This run uses the IHP SG13G2 PDK with a modified .lib file. The gates' delay, capacitance and power values were changed, so the results differ from those of the original IHP SG13G2. The other PDK files (.lef, .gds, wire RC) are unchanged.

--- config.mk ---
export PLATFORM = ihp-sg13g2
export DESIGN_NAME = game_screen_fsm
export DESIGN_NICKNAME = d
export VERILOG_FILES = /design/src/rtl/game_screen_fsm.sv
export SDC_FILE = /design/constraint.sdc
export NUM_CORES = 1
export LEC_CHECK = 0
export BUFFER_PORTS_ARGS = -buffer_cell sg13g2_buf_1
export CORE_MARGIN = 18
export CORE_UTILIZATION = 30
export CTS_CLUSTER_DIAMETER = 150
export DETAILED_ROUTE_END_ITERATION = 8
export LIB_FILES = /design/modified/sg13g2_stdcell_typ_1p20V_25C.lib
export SYNTH_ARGS = -nofsm -noshare
export SYNTH_HDL_FRONTEND = slang
export SYNTH_SLANG_ARGS = --single-unit
--- constraint.sdc ---
create_clock -name clk -period 0.8 [get_ports clk]
set_input_delay 0.16 -clock clk [delete_from_list [all_inputs] [get_ports clk]]
set_output_delay 0.16 -clock clk [all_outputs]
set_load 0.01 [all_outputs]
--- src/rtl/game_screen_fsm.sv ---
`default_nettype none
// ============================================================================
//  Module      : game_screen_fsm
//  Description : Top-level screen sequencer. Steps through WELCOME / PLAY /
//                LEVEL_UP / GAME_OVER, owns the level and lives counters,
//                drives the screen code to the background drawer and gates
//                the gameplay objects.
//  Revision    : 1.0 - initial release
// ============================================================================
module game_screen_fsm #(
    parameter int LIVES        = 3,    // lives loaded on a new game (1..7)
    parameter int NUM_LEVELS   = 4,    // clearing level NUM_LEVELS-1 wins (1..8)
    parameter int PAUSE_FRAMES = 120,  // frames spent in LEVEL_UP
    parameter int OVER_FRAMES  = 180,  // frames before GAME_OVER auto-exits
    parameter int KEY_LOCK     = 30    // frames after GAME_OVER entry ignoring startKey
) (
    input  logic       clk,
    input  logic       resetN,
    input  logic       startOfFrame,
    input  logic       startKey,
    input  logic       playerHit,
    input  logic       levelCleared,
    output logic [1:0] bgState,
    output logic       gameEnable,
    output logic       newLevelPulse,
    output logic [2:0] level,
    output logic [2:0] lives,
    output logic       gameWon
);

    // ------------------------------------------------------------------------
    // Constants
    // ------------------------------------------------------------------------
    // The frame counter must be able to reach every limit it is compared to,
    // including the key lock window, so all three limits size it.
    localparam int c_CNT_MAX_PO = (PAUSE_FRAMES > OVER_FRAMES) ? PAUSE_FRAMES : OVER_FRAMES;
    localparam int c_CNT_MAX    = (c_CNT_MAX_PO > KEY_LOCK) ? c_CNT_MAX_PO : KEY_LOCK;
    localparam int c_CNT_W      = $clog2(c_CNT_MAX + 1);

    localparam logic [c_CNT_W-1:0] c_PAUSE     = c_CNT_W'(PAUSE_FRAMES);
    localparam logic [c_CNT_W-1:0] c_OVER      = c_CNT_W'(OVER_FRAMES);
    localparam logic [c_CNT_W-1:0] c_LOCK      = c_CNT_W'(KEY_LOCK);
    localparam logic [c_CNT_W-1:0] c_CNT_SAT   = {c_CNT_W{1'b1}};
    localparam logic [2:0]         c_LIVES     = 3'(LIVES);
    localparam logic [2:0]         c_LAST_LVL  = 3'(NUM_LEVELS - 1);

    // State encoding is exactly the screen code seen by the background drawer.
    typedef enum logic [1:0] {
        S_WELCOME   = 2'b00,
        S_PLAY      = 2'b01,
        S_LEVEL_UP  = 2'b10,
        S_GAME_OVER = 2'b11
    } state_t;

    // ------------------------------------------------------------------------
    // Registers and wires
    // ------------------------------------------------------------------------
    state_t               r_state;
    logic [c_CNT_W-1:0]   r_frame_cnt;
    logic                 r_key_d;
    logic                 r_key_armed;
    logic                 w_key_rise;
    logic                 w_frame_inc;
    logic                 w_over_exit;
    logic                 w_pause_exit;

    // The bgState output is the state register itself: no decode delay.
    assign bgState = r_state;

    // Rising edge of the start key. r_key_armed stays low for the first
    // cycle after reset so a key already held at release never fires.
    assign w_key_rise = startKey & ~r_key_d & r_key_armed;

    // Frame counter advances on each frame pulse until it saturates.
    assign w_frame_inc = startOfFrame & (r_frame_cnt != c_CNT_SAT);

    // Exit conditions look at the count before any same-cycle frame pulse.
    assign w_pause_exit = (r_frame_cnt >= c_PAUSE);
    assign w_over_exit  = (r_frame_cnt >= c_OVER) |
                          (w_key_rise & (r_frame_cnt >= c_LOCK));

    // Key edge detector history.
    always_ff @(posedge clk or negedge resetN) begin
        if (!resetN) begin
            r_key_d     <= 1'b0;
            r_key_armed <= 1'b0;
        end else begin
            r_key_d     <= startKey;
            r_key_armed <= 1'b1;
        end
    end

    // Screen sequencer with registered outputs; every state change also
    // clears the frame counter (the later assignment overrides the count).
    always_ff @(posedge clk or negedge resetN) begin
        if (!resetN) begin
            r_state       <= S_WELCOME;
            r_frame_cnt   <= '0;
            gameEnable    <= 1'b0;
            newLevelPulse <= 1'b0;
            level         <= 3'd0;
            lives         <= c_LIVES;
            gameWon       <= 1'b0;
        end else begin
            newLevelPulse <= 1'b0;
            if (w_frame_inc) begin
                r_frame_cnt <= r_frame_cnt + 1'b1;
            end

            case (r_state)
                S_WELCOME: begin
                    if (w_key_rise) begin
                        level         <= 3'd0;
                        lives         <= c_LIVES;
                        gameWon       <= 1'b0;
                        gameEnable    <= 1'b1;
                        newLevelPulse <= 1'b1;
                        r_frame_cnt   <= '0;
                        r_state       <= S_PLAY;
                    end
                end

                S_PLAY: begin
                    // A hit takes priority; a simultaneous clear is dropped.
                    if (playerHit) begin
                        if (lives != 3'd0) begin
                            lives <= lives - 3'd1;
                        end
                        if (lives <= 3'd1) begin
                            gameWon     <= 1'b0;
                            gameEnable  <= 1'b0;
                            r_frame_cnt <= '0;
                            r_state     <= S_GAME_OVER;
                        end
                    end else if (levelCleared) begin
                        gameEnable  <= 1'b0;
                        r_frame_cnt <= '0;
                        if (level >= c_LAST_LVL) begin
                            gameWon <= 1'b1;
                            r_state <= S_GAME_OVER;
                        end else begin
                            level   <= level + 3'd1;
                            r_state <= S_LEVEL_UP;
                        end
                    end
                end

                S_LEVEL_UP: begin
                    if (w_pause_exit) begin
                        gameEnable    <= 1'b1;
                        newLevelPulse <= 1'b1;
                        r_frame_cnt   <= '0;
                        r_state       <= S_PLAY;
                    end
                end

                S_GAME_OVER: begin
                    // level and lives are left untouched for the score display.
                    if (w_over_exit) begin
                        gameWon     <= 1'b0;
                        r_frame_cnt <= '0;
                        r_state     <= S_WELCOME;
                    end
                end

                default: begin
                    r_state <= S_WELCOME;
                end
            endcase
        end
    end

endmodule
`default_nettype wire

--- ihp-sg13g2_excerpts/config.mk ---
# From ihp-sg13g2/config.mk (excerpt)
# The design's config.mk overrides what is set with ?=.
export DONT_USE_CELLS += \
sg13g2_lgcp_1 \
sg13g2_sighold \
sg13g2_slgcp_1 \
sg13g2_dfrbp_2
export CORE_MARGIN ?= 17.5
export PLACE_DENSITY ?= 0.65
export MIN_ROUTING_LAYER    ?= Metal2
export MAX_ROUTING_LAYER    ?= Metal5
--- ihp-sg13g2_excerpts/tech.lef ---
# From ihp-sg13g2/lef/sg13g2_tech.lef (excerpt)
LAYER Metal2
  TYPE ROUTING ;
  DIRECTION VERTICAL ;
  PITCH 0.48 ;
  WIDTH 0.20 ;
END Metal2
LAYER Metal3
  TYPE ROUTING ;
  DIRECTION HORIZONTAL ;
  PITCH 0.42 ;
  WIDTH 0.20 ;
END Metal3
LAYER Metal4
  TYPE ROUTING ;
  DIRECTION VERTICAL ;
  PITCH 0.48 ;
  WIDTH 0.20 ;
END Metal4
LAYER Metal5
  TYPE ROUTING ;
  DIRECTION HORIZONTAL ;
  PITCH 0.42 ;
  WIDTH 0.20 ;
END Metal5
# From ihp-sg13g2/lef/sg13g2_stdcell.lef (excerpt)
SITE CoreSite
  CLASS CORE ;
  SIZE 0.48 BY 3.78 ;
END CoreSite
--- ihp-sg13g2_excerpts/setRC.tcl ---
# From ihp-sg13g2/setRC.tcl (excerpt)
# kohm/um and pF/um, for estimates until the routed wires are extracted.
set_layer_rc -layer Metal2 -resistance 2.53519E-03 -capacitance 1.69121E-04
set_layer_rc -layer Metal3 -resistance 1.54329E-03 -capacitance 1.82832E-04
set_layer_rc -layer Metal4 -resistance 6.31424E-04 -capacitance 1.66454E-04
set_layer_rc -layer Metal5 -resistance 6.84051E-04 -capacitance 8.57431E-05
set_wire_rc -signal -resistance 2.07259E-03 -capacitance 1.73072E-04
set_wire_rc -clock -resistance 2.48603E-03 -capacitance 1.44812E-04
--- ihp-sg13g2_excerpts/modified/cells.lib ---
/* Modified .lib (not the original IHP SG13G2 values) */
/* An excerpt, not the whole library; the values are the modified ones that the flow read. It holds,
   for a selection of cell families, the type with the most instances after synthesis (run 1). Some
   cells of the worst setup path after synthesis (run 1) are included. Delay tables are given for
   some arcs of that path, cut to the rows and columns near its slews and loads. Where several
   tables fit an arc's edges, the slowest sets its delay; tables that set no delay on this path are
   left out. Further tables are examples, with their first few index points only. Everything else is
   left out. */
/* /design/modified/sg13g2_stdcell_typ_1p20V_25C.lib (modified) */
library (sg13g2_stdcell_typ_1p20V_25C) {
  delay_model : table_lookup;
  capacitive_load_unit (1,pf);
  leakage_power_unit : "1pW";
  time_unit : "1ns";
  voltage_unit : "1V";
  input_threshold_pct_fall : 50;
  input_threshold_pct_rise : 50;
  nom_voltage : 1.2;
  output_threshold_pct_fall : 50;
  output_threshold_pct_rise : 50;
  slew_lower_threshold_pct_fall : 20;
  slew_lower_threshold_pct_rise : 20;
  slew_upper_threshold_pct_fall : 80;
  slew_upper_threshold_pct_rise : 80;
  power_lut_template (POWER_7x7ds1) {
    variable_1 : input_transition_time;
    variable_2 : total_output_net_capacitance;
  }
  lu_table_template (TIMING_DELAY_7x7ds1) {
    variable_1 : input_net_transition;
    variable_2 : total_output_net_capacitance;
  }
  power_lut_template (passive_POWER_7x1ds1) {
    variable_1 : input_transition_time;
  }
  cell (sg13g2_a21oi_1) {
    area : 9.072;
    cell_leakage_power : 281.613;
    pin (Y) {
      direction : "output";
      function : "!((A1*A2)+B1)";
      internal_power () {
        related_pin : "B1";
        rise_power (POWER_7x7ds1) {
          index_1 ("0.0186, 0.0966");
          index_2 ("0.001, 0.0234, 0.039");
          values ( \
            "0.00127877, 0.00153391, 0.00151038", \
            "0.00124488, 0.00139201, 0.00141939" \
          );
        }
      }
    }
    pin (A1) {
      direction : "input";
      capacitance : 0.00265225;
      rise_capacitance : 0.00262761;
      fall_capacitance : 0.00267689;
    }
    pin (A2) {
      direction : "input";
      capacitance : 0.00268355;
      rise_capacitance : 0.00272432;
      fall_capacitance : 0.00264278;
    }
    pin (B1) {
      direction : "input";
      capacitance : 0.0025329;
      rise_capacitance : 0.00259494;
      fall_capacitance : 0.00247086;
    }
  }
  cell (sg13g2_a22oi_1) {
    area : 10.8486;
    pin (Y) {
      direction : "output";
      function : "!((A1*A2)+(B1*B2))";
      timing () {
        related_pin : "B1";
        timing_sense : negative_unate;
        timing_type : combinational;
        when : "(A1 * !A2)";
        cell_rise (TIMING_DELAY_7x7ds1) {
          index_1 ("0.0186, 0.0966, 0.174");
          index_2 ("0.001, 0.0234, 0.039");
          values ( \
            "0.0307866, 0.102214, 0.150922", \
            "0.0473005, 0.121623, 0.170482", \
            "0.0585646, 0.140202, 0.189456" \
          );
        }
      }
    }
    pin (A1) {
      direction : "input";
      capacitance : 0.00273118;
      rise_capacitance : 0.0027109;
      fall_capacitance : 0.00275145;
    }
    pin (A2) {
      direction : "input";
      capacitance : 0.00272421;
      rise_capacitance : 0.00276941;
      fall_capacitance : 0.00267901;
    }
    pin (B1) {
      direction : "input";
      capacitance : 0.00267333;
      rise_capacitance : 0.00279404;
      fall_capacitance : 0.00255262;
    }
    pin (B2) {
      direction : "input";
      capacitance : 0.00265354;
      rise_capacitance : 0.00270934;
      fall_capacitance : 0.00259776;
    }
  }
  cell (sg13g2_and3_1) {
    area : 12.7008;
    cell_leakage_power : 209.727;
    pin (X) {
      direction : "output";
      function : "(A*B*C)";
      timing () {
        related_pin : "A";
        timing_sense : positive_unate;
        timing_type : combinational;
        cell_rise (TIMING_DELAY_7x7ds1) {
          index_1 ("0.0186, 0.0966, 0.174");
          index_2 ("0.001, 0.0234");
          values ( \
            "0.0602333, 0.11089", \
            "0.081539, 0.132538", \
            "0.0970488, 0.149076" \
          );
        }
      }
    }
    pin (A) {
      direction : "input";
      capacitance : 0.00228215;
      rise_capacitance : 0.00227574;
      fall_capacitance : 0.00228855;
    }
    pin (B) {
      direction : "input";
      capacitance : 0.00226297;
      rise_capacitance : 0.00230088;
      fall_capacitance : 0.00222506;
    }
    pin (C) {
      direction : "input";
      capacitance : 0.00227023;
      rise_capacitance : 0.00231895;
      fall_capacitance : 0.00222151;
    }
  }
  cell (sg13g2_dfrbpq_1) {
    area : 48.9888;
    cell_leakage_power : 704.512;
    pin (Q) {
      direction : "output";
      function : "IQ";
      timing () {
        related_pin : "CLK";
        timing_sense : non_unate;
        timing_type : rising_edge;
        cell_rise (TIMING_DELAY_7x7ds1) {
          index_1 ("0.0186, 0.0966, 0.174");
          index_2 ("0.001, 0.0234");
          values ( \
            "0.12036, 0.170598", \
            "0.14929, 0.199971", \
            "0.169055, 0.219643" \
          );
        }
      }
    }
    pin (CLK) {
      direction : "input";
      capacitance : 0.00290816;
      rise_capacitance : 0.00311782;
      fall_capacitance : 0.00266357;
      internal_power () {
        rise_power (passive_POWER_7x1ds1) {
          index_1 ("0.0186, 0.0966");
          values ( \
            "0.00817463, 0.00788877" \
          );
        }
      }
    }
    pin (D) {
      direction : "input";
      capacitance : 0.0014906;
      rise_capacitance : 0.00148001;
      fall_capacitance : 0.00150121;
    }
    pin (RESET_B) {
      direction : "input";
      capacitance : 0.00534099;
      rise_capacitance : 0.00535142;
      fall_capacitance : 0.0053323;
    }
    ff (IQ,IQN) {
      clear : "RESET_B'";
      clocked_on : "CLK";
      next_state : "D";
    }
  }
  cell (sg13g2_inv_1) {
    area : 5.4432;
    cell_leakage_power : 91.3546;
    pin (Y) {
      direction : "output";
      function : "!(A)";
      timing () {
        related_pin : "A";
        timing_sense : negative_unate;
        timing_type : combinational;
        cell_rise (TIMING_DELAY_7x7ds1) {
          index_1 ("0.0186, 0.0966, 0.174");
          index_2 ("0.001, 0.0234, 0.039");
          values ( \
            "0.0119275, 0.0492402, 0.0743195", \
            "0.0231034, 0.0738798, 0.0999584", \
            "0.0286864, 0.0933974, 0.122517" \
          );
        }
      }
    }
    pin (A) {
      direction : "input";
      capacitance : 0.00298215;
      rise_capacitance : 0.00303597;
      fall_capacitance : 0.00292834;
    }
  }
  cell (sg13g2_nand2_1) {
    area : 7.2576;
    cell_leakage_power : 198.239;
    pin (Y) {
      direction : "output";
      function : "!(A*B)";
    }
    pin (A) {
      direction : "input";
      capacitance : 0.00380943;
      rise_capacitance : 0.00386448;
      fall_capacitance : 0.00375437;
    }
    pin (B) {
      direction : "input";
      capacitance : 0.00393112;
      rise_capacitance : 0.00408676;
      fall_capacitance : 0.00377546;
    }
  }
  cell (sg13g2_nand2b_1) {
    area : 9.072;
    pin (Y) {
      direction : "output";
      function : "!(!A_N*B)";
      timing () {
        related_pin : "B";
        timing_sense : negative_unate;
        timing_type : combinational;
        cell_fall (TIMING_DELAY_7x7ds1) {
          index_1 ("0.0186, 0.0966, 0.174");
          index_2 ("0.001, 0.0234");
          values ( \
            "0.0325556, 0.113955", \
            "0.0526054, 0.144451", \
            "0.0648663, 0.170995" \
          );
        }
      }
    }
    pin (A_N) {
      direction : "input";
      capacitance : 0.00295968;
      rise_capacitance : 0.00299917;
      fall_capacitance : 0.00292018;
    }
    pin (B) {
      direction : "input";
      capacitance : 0.00399349;
      rise_capacitance : 0.0041497;
      fall_capacitance : 0.00383729;
    }
  }
  cell (sg13g2_nand3b_1) {
    area : 12.7008;
    pin (Y) {
      direction : "output";
      function : "!(!A_N*B*C)";
      timing () {
        related_pin : "C";
        timing_sense : negative_unate;
        timing_type : combinational;
        cell_fall (TIMING_DELAY_7x7ds1) {
          index_1 ("0.0186, 0.0966");
          index_2 ("0.001, 0.0234");
          values ( \
            "0.0518018, 0.168827", \
            "0.0732907, 0.195178" \
          );
        }
      }
    }
    pin (A_N) {
      direction : "input";
      capacitance : 0.00293378;
      rise_capacitance : 0.00297333;
      fall_capacitance : 0.00289422;
    }
    pin (B) {
      direction : "input";
      capacitance : 0.00392448;
      rise_capacitance : 0.004064;
      fall_capacitance : 0.00378494;
    }
    pin (C) {
      direction : "input";
      capacitance : 0.00394659;
      rise_capacitance : 0.00410672;
      fall_capacitance : 0.00378646;
    }
  }
  cell (sg13g2_nor2_1) {
    area : 7.2576;
    cell_leakage_power : 149.262;
    pin (Y) {
      direction : "output";
      function : "!(A+B)";
      timing () {
        related_pin : "A";
        timing_sense : negative_unate;
        timing_type : combinational;
        cell_rise (TIMING_DELAY_7x7ds1) {
          index_1 ("0.0186, 0.0966");
          index_2 ("0.001, 0.0234");
          values ( \
            "0.0268467, 0.110667", \
            "0.0419908, 0.130586" \
          );
        }
      }
      internal_power () {
        related_pin : "B";
        rise_power (POWER_7x7ds1) {
          index_1 ("0.0186, 0.0966, 0.174");
          index_2 ("0.001, 0.0234, 0.039");
          values ( \
            "0.00130969, 0.00155465, 0.00155612", \
            "0.00126078, 0.00140614, 0.00142697", \
            "0.00135113, 0.00139317, 0.00140434" \
          );
        }
      }
    }
    pin (A) {
      direction : "input";
      capacitance : 0.00316231;
      rise_capacitance : 0.00313267;
      fall_capacitance : 0.00319195;
    }
    pin (B) {
      direction : "input";
      capacitance : 0.00303582;
      rise_capacitance : 0.00311248;
      fall_capacitance : 0.00295915;
    }
  }
  cell (sg13g2_o21ai_1) {
    area : 9.072;
    cell_leakage_power : 192.493;
    pin (Y) {
      direction : "output";
      function : "!((A1+A2)*B1)";
      timing () {
        related_pin : "A2";
        timing_sense : negative_unate;
        timing_type : combinational;
        cell_rise (TIMING_DELAY_7x7ds1) {
          index_1 ("0.174, 0.3294");
          index_2 ("0.001, 0.0234");
          values ( \
            "0.0792357, 0.20936", \
            "0.100978, 0.256589" \
          );
        }
      }
    }
    pin (A1) {
      direction : "input";
      capacitance : 0.00350641;
      rise_capacitance : 0.00360275;
      fall_capacitance : 0.00341008;
    }
    pin (A2) {
      direction : "input";
      capacitance : 0.00347422;
      rise_capacitance : 0.00366864;
      fall_capacitance : 0.00327981;
    }
    pin (B1) {
      direction : "input";
      capacitance : 0.00333802;
      rise_capacitance : 0.0034316;
      fall_capacitance : 0.00324443;
    }
  }
  cell (sg13g2_or2_1) {
    area : 9.072;
    cell_leakage_power : 281.493;
    pin (X) {
      direction : "output";
      function : "(A+B)";
    }
    pin (A) {
      direction : "input";
      capacitance : 0.00291312;
      rise_capacitance : 0.00290197;
      fall_capacitance : 0.00292426;
    }
    pin (B) {
      direction : "input";
      capacitance : 0.0027106;
      rise_capacitance : 0.00277177;
      fall_capacitance : 0.00264942;
    }
  }
  cell (sg13g2_or3_1) {
    area : 12.7008;
    pin (X) {
      direction : "output";
      function : "(A+B+C)";
      timing () {
        related_pin : "C";
        timing_sense : positive_unate;
        timing_type : combinational;
        cell_fall (TIMING_DELAY_7x7ds1) {
          index_1 ("0.0186, 0.0966");
          index_2 ("0.001, 0.0234, 0.039");
          values ( \
            "0.0720896, 0.11991, 0.144492", \
            "0.0904352, 0.138673, 0.16306" \
          );
        }
      }
    }
    pin (A) {
      direction : "input";
      capacitance : 0.00306119;
      rise_capacitance : 0.00307368;
      fall_capacitance : 0.00304872;
    }
    pin (B) {
      direction : "input";
      capacitance : 0.0029826;
      rise_capacitance : 0.00302597;
      fall_capacitance : 0.00293924;
    }
    pin (C) {
      direction : "input";
      capacitance : 0.00283563;
      rise_capacitance : 0.00294928;
      fall_capacitance : 0.002722;
    }
  }
  cell (sg13g2_tiehi) {
    area : 7.2576;
    cell_leakage_power : 81.2925;
    pin (L_HI) {
      direction : "output";
      function : "1";
    }
  }
  cell (sg13g2_xnor2_1) {
    area : 14.5152;
    cell_leakage_power : 449.912;
    pin (Y) {
      direction : "output";
      function : "!(A^B)";
      timing () {
        related_pin : "A";
        timing_sense : non_unate;
        timing_type : combinational;
        cell_rise (TIMING_DELAY_7x7ds1) {
          index_1 ("0.0186, 0.0966");
          index_2 ("0.001, 0.0234, 0.039");
          values ( \
            "0.0462367, 0.158453, 0.234895", \
            "0.0696471, 0.185796, 0.262547" \
          );
        }
      }
    }
    pin (A) {
      direction : "input";
      capacitance : 0.00489096;
      rise_capacitance : 0.00491983;
      fall_capacitance : 0.00486208;
    }
    pin (B) {
      direction : "input";
      capacitance : 0.00442683;
      rise_capacitance : 0.00444536;
      fall_capacitance : 0.0044083;
    }
  }
}
The following results are with the modified .lib, not the original.
# --- The excerpt's cells in the synthesized netlist (run 1) ---
synth_cell_usage:
  columns: ["cell", "count", "total_area_um2"]
  rows:
  - ["dfrbpq_1", 21, 1028.8]
  - ["nor2_1", 18, 130.6]
  - ["a21oi_1", 13, 117.9]
  - ["inv_1", 8, 43.5]
  - ["o21ai_1", 7, 63.5]
  - ["nand2_1", 7, 50.8]
  - ["xnor2_1", 4, 58.1]
  - ["and3_1", 4, 50.8]
  - ["nand2b_1", 4, 36.3]
  - ["a22oi_1", 3, 32.5]
  - ["nand3b_1", 2, 25.4]
  - ["or2_1", 2, 18.1]
  - ["or3_1", 1, 12.7]
  - ["tiehi", 1, 7.3]
  - ["other types (8)", 24, 246.8]
  - ["all cells", 119, 1923.2]

# --- Worst setup path after synthesis (run 1), arc by arc ---
# OpenSTA, ideal clock, no wires.
synth_launch:
  kind: "input -> register"
  port_arrival_ns: 0.1600
synth_arcs:
  columns: ["cell", "pins", "edge_in_out", "input_transition_ns", "output_load_pF", "cell_delay_ns", "t_out_ns"]
  rows:
  - ["nand3b_1", "C to Y", "rise to fall", 0.0000, 0.0228, 0.1595, 0.3195]
  - ["o21ai_1", "A2 to Y", "fall to rise", 0.1805, 0.0042, 0.0986, 0.4181]
  - ["nand2b_1", "B to Y", "rise to fall", 0.0743, 0.0057, 0.0654, 0.4835]
  - ["or3_1", "C to X", "fall to fall", 0.0450, 0.0026, 0.0816, 0.5651]
  - ["a22oi_1", "B1 to Y", "fall to rise", 0.0212, 0.0015, 0.0329, 0.5980]
synth_capture:
  arrival_ns: 0.5980
  required_time_ns: 0.7087
  setup_slack_ns: 0.1107

The following results are with the modified .lib, not the original.
==> summary.txt, run 1 <==
Timing
  – Final setup vio count: 0
  – Max Clock Skew: 0.00236 ns
  – Worst rel slew slack: between 90 and 100%
  – Hold Violations, Final: 0
  – Slew @ Worst Pin: 0.155 ns
  – Slew Viols, Final: 0
  – Peak Freq: roughly 1400 MHz
  – Final setup TNS: 0 ns
  – Final worst-path cycle share: between 80% and 90%
  – Unrepaired setup endpoints after global routing: no
  – Post-layout min period: ~0.70 ns
  – Max-fanout violation count: 0

GRT
  – First-pass GRT wire length: approximately 5.5 mm
  – Aggregate global-route resource usage: under 10%
  – Initial antenna violation count: 0
  – Vias in the first global route: between 900 and 1000
  – Largest net degree at the start of global routing: 9
  – Total global routing overflow: 0

Synth
  – Synth warn: 1
  – Seq/Total Area, Yosys: ~53%
  – Post-synthesis mux area share: 0%
  – Mapped Area: 1920 um^2
  – Cell with the most instances after synthesis: dfrbpq_1
  – Yosys reg bits: 21
  – Post-synthesis net count: about 130
  – Syn Inst Count: roughly 120
  – Commonest cells in the netlist: dfrbpq_1, nor2_1, a21oi_1, inv_1
  – Synthesized area per cell: 16.2 um^2
  – Cell variety after synth: 22
  – Share of Yosys cell area claimed by the top area cell type: between 50% and 60%
  – XOR/XNOR Fraction of Synth Area: between 3 and 4%
  – Compound-Gate Fraction of Synth Area: between 10 and 15%
  – Dominant combinational cell family by area after synthesis: simple AND/OR/NAND/NOR gates
  – Main area contributors after synthesis: dfrbpq_1, nor2_1, a21oi_1
  – Biggest area consumer among synthesized cells: dfrbpq_1
  – Most used DFF post-synth: dfrbpq_1
  – Simple-Gate Fraction of Synth Area: about 29%

Outcome
  – Status: complete, no violations

Final layout
  – Share of cells above drive strength 1: between 8 and 9%
  – # nets final: around 160
  – Filler Cell Count: 411
  – Final Util: a little under two fifths
  – Area grow syn2layout: 17.8%
  – Diodes inserted: 0

Clocking
  – Clock-pin slew of the registers on the worst-case setup and hold paths: ~0.030 ns
  – Buffer depth of the longest clock path: 2
  – Post-CTS Hold Buffers: 0
  – Root Driver: buf_4
  – # H-tree levels: 2
  – # clock sinks: 21
  – CTS tree: built
  – Clk Latency, worst-skew pair: 0.12 ns
  – CTS Buf Count: 5

Min path
  – Hold path cells: 1
  – Hold Path Sink: r_key_d
  – Hold/Removal Path Class: in -> reg
  – HP Start: startKey

Placement
  – # port buffers: 16
  – Placer Congestion: 0.477
  – Post-DP HPWL: around 2.5 mm

Critical path
  – FF-to-FF End: r_frame_cnt[2]
  – Peak fanout along the critical path: 5
  – Worst Setup End Kind: flip-flop
  – R2R depth: 7
  – Startpoint types: flip-flop
  – Worst EP required: roughly 0.83 ns
  – Worst R2R Start: r_frame_cnt[6]
  – Data arrival time of the critical path: roughly 0.73 ns
  – R2r setup slk: approximately 0.096 ns
  – WS Path Type: reg -> reg

Drt
  – # DRC: 0
  – First DRT Iteration DRCs: 86
  – WL/cell: about 21 um
  – Vias/cell: 5.87
  – Via count: 927
  – Pre-antenna DRT Iters: 4
  – Detail Route Antenna Nets: 0
  – Routed WL: about 3.3 mm

Power
  – Maximum VDD drop: a little over 7 mV
  – PD cells: ~1100 nW/um^2
  – Lkg Pwr: 340 nW

Floorplan
  – Die W: approximately 120 um
  – Die Height: 116 um
  – Initial Util: 31.9%
  – Core ar.: 6020 um^2
  – # rows: 20
  – # Taps: 0
  – Top Ports: 17
  – DIE AREA: around 13000 um^2

Run
  – Max-cap viol count: 0
==> flip-flops by register name, summed over array words and instances, names as in the netlist <==
register	count
lives	3
r_key_d	1
gameWon	1
r_frame_cnt	8
newLevelPulse	1
r_key_armed	1
bgState	2
level	3
gameEnable	1
==> worst max path at each step <==
| stage | from | endpoint | cells after the start |
|---|---|---|---|
| finish | r_frame_cnt[6] | r_frame_cnt[2] | 7 |
| global placement | startKey | r_frame_cnt[4] | 7 |
| CTS | r_frame_cnt[5] | r_frame_cnt[4] | 5 |
| detailed placement | r_frame_cnt[5] | r_frame_cnt[4] | 5 |
| floorplan | startKey | gameWon | 5 |
| global route | r_frame_cnt[4] | r_frame_cnt[5] | 7 |
==> layout make-up <==
| type | count | area, um^2 | share of cell area [%] |
|---|---|---|---|
| Sequential cell | 21 | 1030 | 45.5 |
| Multi-Input combinational cell | 89 | 851 | 37.5 |
| Timing Repair Buffer | 31 | 245 | 10.8 |
| Clock buffer | 5 | 72.6 | 3.20 |
| Inverter | 8 | 43.5 | 1.92 |
| Clock inverter | 3 | 16.3 | 0.721 |
| Tie cell | 1 | 7.26 | 0.320 |
==> layout by cell type, fill, tap and decap left out, types with 2 or more instances in the layout <==
master / instances
a22oi_1: 3
nor2b_1: 4
a21oi_1: 13
nand2b_1: 4
nand2_1: 7
or2_1: 2
nand4_1: 2
dfrbpq_1: 20
nand3b_1: 2
nand3_1: 6
and2_1: 2
buf_1: 28
o21ai_1: 7
buf_4: 5
and3_1: 4
nor2_1: 18
xnor2_1: 4
inv_1: 11
buf_2: 2
nor3_1: 5
nor3_2: 3
==> layer usage <==
metal | vias to the layer above | GRT usage [%] | routed length, um
Metal4 | 0 | 0 | 60
Metal2 | 411 | 9.65 | 1760
Metal3 | 16 | 5.59 | 1480
Metal1 | 500 | - | -
Metal5 | - | 0 | 0
==> logic make-up (layout without fill, tap and decap cells) <==
logic type | Yosys count | after routing
xor gates and xnor gates | 5 | 5
buffers and inverters | 8 | 47
DFF | 21 | 21
other | 1 | 1
and+or+nand+nor | 61 | 61
AOI/OAI and AO/OA | 23 | 23
==> where the power goes <==
| group | switching, W | internal, W |
|---|---|---|
| combinational | 0.000368 | 0.000217 |
| sequential | 0.000124 | 0.00126 |
| clock | 0.000255 | 0.000206 |
==> critical path, cell delays in order, from the launching register on <==
cell and delay [ns]:
dfrbpq_1 0.17, buf_1 0.07, nand3_1 0.08, o21ai_1 0.09, buf_2 0.07, nor2_1 0.02, xnor2_1 0.07, nor2_1 0.03
==> per-stage QoR <==
| step | worst slack (ns) | instances | instance area, um^2 | total power (W) | hold WS (ns) |
|---|---|---|---|---|---|
| after floorplan | 0.111 | 119 | 1920 | 0.00170 | 0.185 |
| after global placement | 0.0511 | 148 | 2140 | 0.00189 | 0.189 |
| after detailed placement | 0.0369 | 148 | 2140 | 0.00191 | 0.191 |
| after CTS | 0.0317 | 156 | 2220 | 0.00239 | 0.109 |
| after global routing | 0.0285 | 158 | 2270 | 0.00260 | 0.105 |
| final | 0.0964 | 158 | 2270 | 0.00244 | 0.109 |
==> what timing repair did <==
| item | in CTS | in global routing |
|---|---|---|
| resized for setup | 0 | 2 |
| hold endpoints to repair | 0 | 0 |
| endpoints found under the setup margin | 0 | 7 |
| setup buffers | 0 | 2 |
Power figures use the tool's default switching activity.
==> inputs of run 2 (changes only) <==
- PLACE_DENSITY: not set -> 0.55
The following results are with the modified .lib, not the original.
==> run 2 against run 1 <==
Compared with the run above:
- via count is 0.76% higher
- worst setup slack lost 0.028 ns
- critical path depth is 1 lower
- cell area hardly changed
- routed wire length increased by 4.7%
- combinational power shrank 5.6%
- final cell count is the same
- first-iteration DRC count up 31%
- clock-buffer cell count did not move
- critical path type unchanged
- highest routed layer unchanged
==> summary.txt, run 2 (synthesis results as in run 1) <==
Power
  – Reg power frac: 58.1% (+1.1 points)
  – PD cells: 1070 nW/um^2 (-0.76%)
  – Net Switching: 0.000730 W (-2.3%)
  – Comb power frac: 22.9% (-1.1 points)
  – Internal Pwr Total: 0.00168 W (-0.19%)
  – Lkg Pwr: 342 nW (+0.52%)
  – Clock power frac: 19.0% (about the same)
  – Switching share of power: 30.2% (-0.45 points)
  – Maximum VDD drop: 10.8 mV (+52%)

Critical path
  – CP cell instances: nand4_1 -> buf_1 -> nor3_2 -> nand2_1 -> xor2_1 -> nor2_1
  – WS Path Type: reg -> reg
  – R2R depth: 6 (-1)
  – Slowest stage cell, crit path: dfrbpq_1
  – CP max stage delay: 0.16 ns (about the same)
  – Worst Path Buf+Inv: 1 (-1)
  – FF-to-FF End: r_frame_cnt[6]
  – Delay-heaviest family, CP: simple AND/OR/NAND/NOR gates
  – Data arrival time of the critical path: 0.76 ns (+0.03 ns)
  – Worst R2R Start: r_frame_cnt[3]
  – Worst EP required: 0.83 ns (about the same)
  – Worst Setup End Kind: flip-flop
  – Peak fanout along the critical path: 3 (-2)
  – R2r setup slk: 0.07 ns (-0.03 ns)
  – Startpoint types: flip-flop

Floorplan
  – Die W: 116 um (unchanged)
  – DIE AREA: 13500 um^2 (unchanged)
  – Top Ports: 17 (unchanged)
  – Core ar.: 6020 um^2 (unchanged)
  – # Taps: 0 (unchanged)
  – Initial Util: 31.9% (unchanged)
  – Die Height: 116 um (unchanged)
  – # rows: 20 (unchanged)

GRT
  – Vias in the first global route: 989 (+8.0%)
  – Total global routing overflow: 0 (unchanged)
  – Initial antenna violation count: 0 (unchanged)
  – Aggregate global-route resource usage: 3.77% (+0.090 points)
  – Largest net degree at the start of global routing: 9 (unchanged)
  – First-pass GRT wire length: 5.83 mm (+5.2%)

Drt
  – Top sig layer: Metal4
  – # DRC: 0 (unchanged)
  – Pre-antenna DRT Iters: 4 (unchanged)
  – Wl on Metal2: 1.90 mm (+8.1%)
  – Metal4 WL: 63 um (+5.0%)
  – Routed WL: 3.46 mm (+4.7%)
  – First DRT Iteration DRCs: 113 (+31%)
  – WL/cell: 21.9 um (+4.7%)
  – Detail Route Antenna Nets: 0 (unchanged)
  – Vias/cell: 5.91 (+0.76%)
  – Via count: 934 (+0.76%)
  – Metal3 routed WL: 1.50 mm (+0.81%)

Timing
  – Slew Viols, Final: 0 (unchanged)
  – Unrepaired setup endpoints after global routing: no
  – Slew @ Worst Pin: 0.143 ns (-0.0119 ns)
  – Final setup vio count: 0 (unchanged)
  – Max Clock Skew: 0.00233 ns (-0.0000310 ns)
  – Final setup TNS: 0 ns (unchanged)
  – Max-fanout violation count: 0 (unchanged)
  – Hold Violations, Final: 0 (unchanged)
  – Peak Freq: 1370 MHz (-3.8%)
  – Worst rel slew slack: 94.3% (+0.48 points)
  – Post-layout min period: 0.731 ns (+0.0277 ns)
  – Final worst-path cycle share: 91.4% (+3.5 points)

Final layout
  – Diodes inserted: 0 (unchanged)
  – Non-filler instance count after layout: 158 (unchanged)
  – Share of cells above drive strength 1: 9.49% (+1.3 points)
  – Most frequent cells in the layout: buf_1, dfrbpq_1, nor2_1
  – Filler Cell Count: 405 (-1.5%)
  – Largest Register: r_frame_cnt
  – Area grow syn2layout: 17.7% (about the same)
  – # nets final: 163 (unchanged)
  – Largest regs: r_frame_cnt: 8 flops, level: 3 flops, lives: 3 flops
  – Max reg flops: 8 (unchanged)
  – Most common cell after layout, fill and taps aside: buf_1

Placement
  – Post-DP HPWL: 2.61 mm (+5.2%)
  – Cells after DPL: 148 (unchanged)
  – Placer Congestion: 0.469 (-1.7%)
  – # port buffers: 16 (unchanged)

Run
  – Max-cap viol count: 0 (unchanged)

Outcome
  – Status: complete, no violations

Min path
  – HP Start: startKey
  – Hold Path Sink: r_key_d
  – Hold path cells: 1 (unchanged)
  – Hold/Removal Path Class: in -> reg

Clocking
  – Post-CTS Hold Buffers: 0 (unchanged)
  – Buffer depth of the longest clock path: 2 (unchanged)
  – Root Driver: buf_4
  – # H-tree levels: 2 (unchanged)
  – Clock-pin slew of the registers on the worst-case setup and hold paths: 0.03 ns (about the same)
  – CTS tree: built
  – # clock sinks: 21 (unchanged)
  – Clk Latency, worst-skew pair: 0.12 ns (about the same)
  – CTS Buf Count: 5 (unchanged)
[run 2: cell types whose count changed in the layout (fill, tap and decap cells not counted)]
cell | before | now
buf_2 | 2 | 5
buf_1 | 28 | 25
nor3_2 | 3 | 2
nor3_1 | 5 | 6
[run 2: worst reg2reg max path, stage by stage (launching register included)]
cell and delay [ns]:
dfrbpq_1 0.16, nand4_1 0.12, buf_1 0.07, nor3_2 0.08, nand2_1 0.07, xor2_1 0.09
nor2_1 0.04
[run 2: power by group through the flow]
stage | Clock (W) | Sequential, W | Combinational (W)
4_1_cts | 0.000477 | 0.00140 | 0.000552
5_1_grt | 0.000520 | 0.00143 | 0.000631
3_3_place_gp | 0 | 0.00140 | 0.000541
3_5_place_dp | 0 | 0.00141 | 0.000549
6_report | 0.000460 | 0.00140 | 0.000552
2_1_floorplan | 0 | 0.00140 | 0.000294
[run 2: per-stage QoR]
stage	utilization [%]	hold slack (ns)	setup WS (ns)	total power, W	instance area, um^2
after floorplan	-	0.185	0.111	0.00170	1920
after global placement	35.8	0.191	0.0257	0.00194	2160
after detailed placement	35.8	0.191	0.0210	0.00196	2160
after CTS	37.3	0.107	0.00976	0.00243	2250
after global routing	37.6	0.102	0.00431	0.00258	2260
final	37.6	0.110	0.0687	0.00241	2260
[run 2: per-layer routing]
metal	vias up	GRT usage (%)
Metal4	0	0.139
Metal1	499	-
Metal5	-	0
Metal2	421	9.47
Metal3	14	5.93
[run 2: final cells by class]
cell class	instances	area (um^2)	area share, %
sequential	21	1030	45.5
multi-input combinational	89	844	37.3
timing repair buffer	31	250	11.1
clock buffer	5	72.6	3.21
inverter	8	43.5	1.92
clock inverter	3	16.3	0.721
tie	1	7.26	0.321
[run 2: worst max path at each step]
stage | from | cells after the start | endpoint | slack, ns
global route | r_frame_cnt[2] | 6 | r_frame_cnt[6] | 0.004
floorplan | startKey | 5 | gameWon | 0.11
detailed placement | r_frame_cnt[2] | 6 | r_frame_cnt[3] | 0.02
finish | r_frame_cnt[3] | 6 | r_frame_cnt[6] | 0.07
global placement | r_frame_cnt[2] | 6 | r_frame_cnt[2] | 0.03
CTS | r_frame_cnt[2] | 6 | r_frame_cnt[3] | 0.01
[run 2: timing repair]
action,in CTS,in global routing
hold endpoints to repair,0,0
setup endpoints to repair,0,5
setup buffers,0,2
resized for setup,0,1
==> inputs of run 3 (changes only) <==
- HOLD_SLACK_MARGIN: not set -> 0.15
- clock period: 0.8 -> 0.9 ns (I/O delays scaled with it)
The following results are with the modified .lib, not the original.
==> run 3 against run 2 <==
Compared with the run above:
- clock-buffer cell count stayed put
- hold slack better by 0.090 ns
- routed wire length fell by 6.0%
- critical path depth decreased by 1
- cell area fell by 3.0%
- register-to-register slack better by 0.06 ns
- global-route usage fell by 0.18 points
- sequential power shrank 11%
- critical path type unchanged
==> summary.txt, run 3 (synthesis results as in run 1) <==
Timing
  – Final worst-path cycle share: 85.5% (-5.9 points)
  – Final setup TNS: 0 ns (unchanged)
  – Worst rel slew slack: 92.8% (-1.5 points)
  – Slew @ Worst Pin: 0.181 ns (+0.0379 ns)
  – Slew Viols, Final: 0 (unchanged)
  – Post-layout min period: 0.770 ns (+0.0384 ns)
  – Final setup vio count: 0 (unchanged)
  – Peak Freq: 1300 MHz (-5.0%)
  – Hold Violations, Final: 0 (unchanged)
  – Max Clock Skew: 0.00156 ns (-0.000769 ns)
  – Unrepaired setup endpoints after global routing: no
  – Max-fanout violation count: 0 (unchanged)

Drt
  – # DRC: 0 (unchanged)
  – Vias/cell: 5.98 (+1.2%)
  – WL/cell: 21.5 um (-1.7%)
  – Detail Route Antenna Nets: 0 (unchanged)
  – Routed WL: 3.25 mm (-6.0%)
  – Via count: 903 (-3.3%)
  – Pre-antenna DRT Iters: 4 (unchanged)
  – First DRT Iteration DRCs: 77 (-32%)

Clocking
  – Root Driver: buf_4
  – Buffer depth of the longest clock path: 2 (unchanged)
  – Clk Latency, worst-skew pair: 0.12 ns (about the same)
  – Post-CTS setup buffers: 0 (unchanged)
  – # H-tree levels: 2 (unchanged)
  – PostCTS Resize Cnt: 0 (unchanged)
  – CTS tree: built
  – Clock-pin slew of the registers on the worst-case setup and hold paths: 0.03 ns (about the same)
  – CTS Buf Count: 5 (unchanged)
  – # clock sinks: 21 (unchanged)

GRT
  – Total global routing overflow: 0 (unchanged)
  – Vias in the first global route: 897 (-9.3%)
  – Aggregate global-route resource usage: 3.59% (-0.18 points)
  – Initial antenna violation count: 0 (unchanged)
  – Largest net degree at the start of global routing: 9 (unchanged)
  – First-pass GRT wire length: 5.45 mm (-6.6%)

Final layout
  – # nets final: 156 (-4.3%)
  – Largest regs: r_frame_cnt: 8 flops, level: 3 flops, lives: 3 flops
  – Area taken by flip-flops and latches: 1030 um^2 (-0.18%)
  – Diodes inserted: 0 (unchanged)
  – Area grow syn2layout: 14.2%
  – Most common cell after layout, fill and taps aside: buf_1
  – Max reg flops: 8 (unchanged)
  – Largest Register: r_frame_cnt
  – Share of cells above drive strength 1: 5.30% (-4.2 points)
  – Most frequent cells in the layout: buf_1, dfrbpq_1, nor2_1
  – Filler Cell Count: 416 (+2.7%)
  – Area of the multi-input gates: 844 um^2 (unchanged)

Power
  – PD cells: 938 nW/um^2 (-12%)
  – Lkg Pwr: 345 nW (+0.81%)
  – Total Power: 0.00206 W (-15%)
  – Maximum VDD drop: 4.39 mV (-59%)

Placement
  – Post-DP HPWL: 2.47 mm (-5.3%)
  – Placer Congestion: 0.469 (about the same)
  – # port buffers: 16 (unchanged)

Floorplan
  – Initial Util: 31.9% (unchanged)
  – Die Height: 116 um (unchanged)
  – DIE AREA: 13500 um^2 (unchanged)
  – # Taps: 0 (unchanged)
  – Core ar.: 6020 um^2 (unchanged)
  – # rows: 20 (unchanged)
  – Top Ports: 17 (unchanged)
  – Die W: 116 um (unchanged)

Critical path
  – R2r setup slk: 0.13 ns (+0.06 ns)
  – Worst Setup End Kind: flip-flop
  – Startpoint types: flip-flop
  – CP max stage delay: 0.20 ns (+0.04 ns)
  – Worst EP required: 0.93 ns (+0.10 ns)
  – WS Path Type: reg -> reg
  – Slowest stage cell, crit path: dfrbpq_1
  – Data arrival time of the critical path: 0.80 ns (+0.04 ns)
  – CP cell instances: nand4_1 -> nand3_1 -> a21oi_1 -> nor3_2 -> nor3_1
  – Peak fanout along the critical path: 7 (+4)

Min path
  – Hold/Removal Path Class: reg -> reg

Run
  – Max-cap viol count: 0 (unchanged)

Outcome
  – Status: complete, no violations
## run 3: through the flow
step,instance area [um^2],hold WS [ns],setup slack (ns),instances,utilization [%]
finish,2200,0.201,0.130,151,36.4
global placement,2090,0.194,0.146,142,34.7
CTS,2200,0.199,0.119,151,36.4
detailed placement,2090,0.193,0.106,142,34.7
global route,2200,0.213,0.0255,151,36.4
floorplan,1920,0.199,0.191,119,-
## run 3: critical path, delay by kind of cell, from the launching register on
kind            cells  cell delay, ns
simple gates        4            0.42
compound gates      1            0.07
flops               1            0.20
## run 3: power breakdown
group	total [W]	internal, W	switching (W)
clock network	0.000399	0.000183	0.000216
registers	0.00125	0.00112	0.000125
logic	0.000414	0.000137	0.000278
## run 3: area by class of cell
class | instances | share of cell area (%)
repair buffers | 24 | 8.35
clock buffers | 5 | 3.31
multi-input cells | 89 | 38.4
inverters | 8 | 1.98
clock inverters | 3 | 0.744
flip-flops and latches | 21 | 46.9
tie cells | 1 | 0.331
## run 3: path summary, 6_finish.rpt
kind                           startpoint  depth (start not counted)             end
hold reg to reg                   gameWon                          2         gameWon
hold / removal                    gameWon                          2         gameWon
min in group asynchronous          resetN                          1  r_frame_cnt[6]
max in group asynchronous          resetN                          2        level[0]
setup / recovery           r_frame_cnt[6]                          5  r_frame_cnt[4]
setup reg to reg           r_frame_cnt[6]                          5  r_frame_cnt[4]
## run 3: timing repair
action | in CTS | in global routing
setup endpoints to repair | 0 | 0
hold buffers | 1 | 0
endpoints found under the hold margin | 1 | 0
## run 3: layer usage
| metal | track usage [%] | up-vias | wire (um) |
|---|---|---|---|
| Metal3 | 5.74 | 18 | 1420 |
| Metal4 | 0 | 0 | 89 |
| Metal5 | 0 | - | 0 |
| Metal1 | - | 485 | - |
| Metal2 | 9.02 | 400 | 1740 |
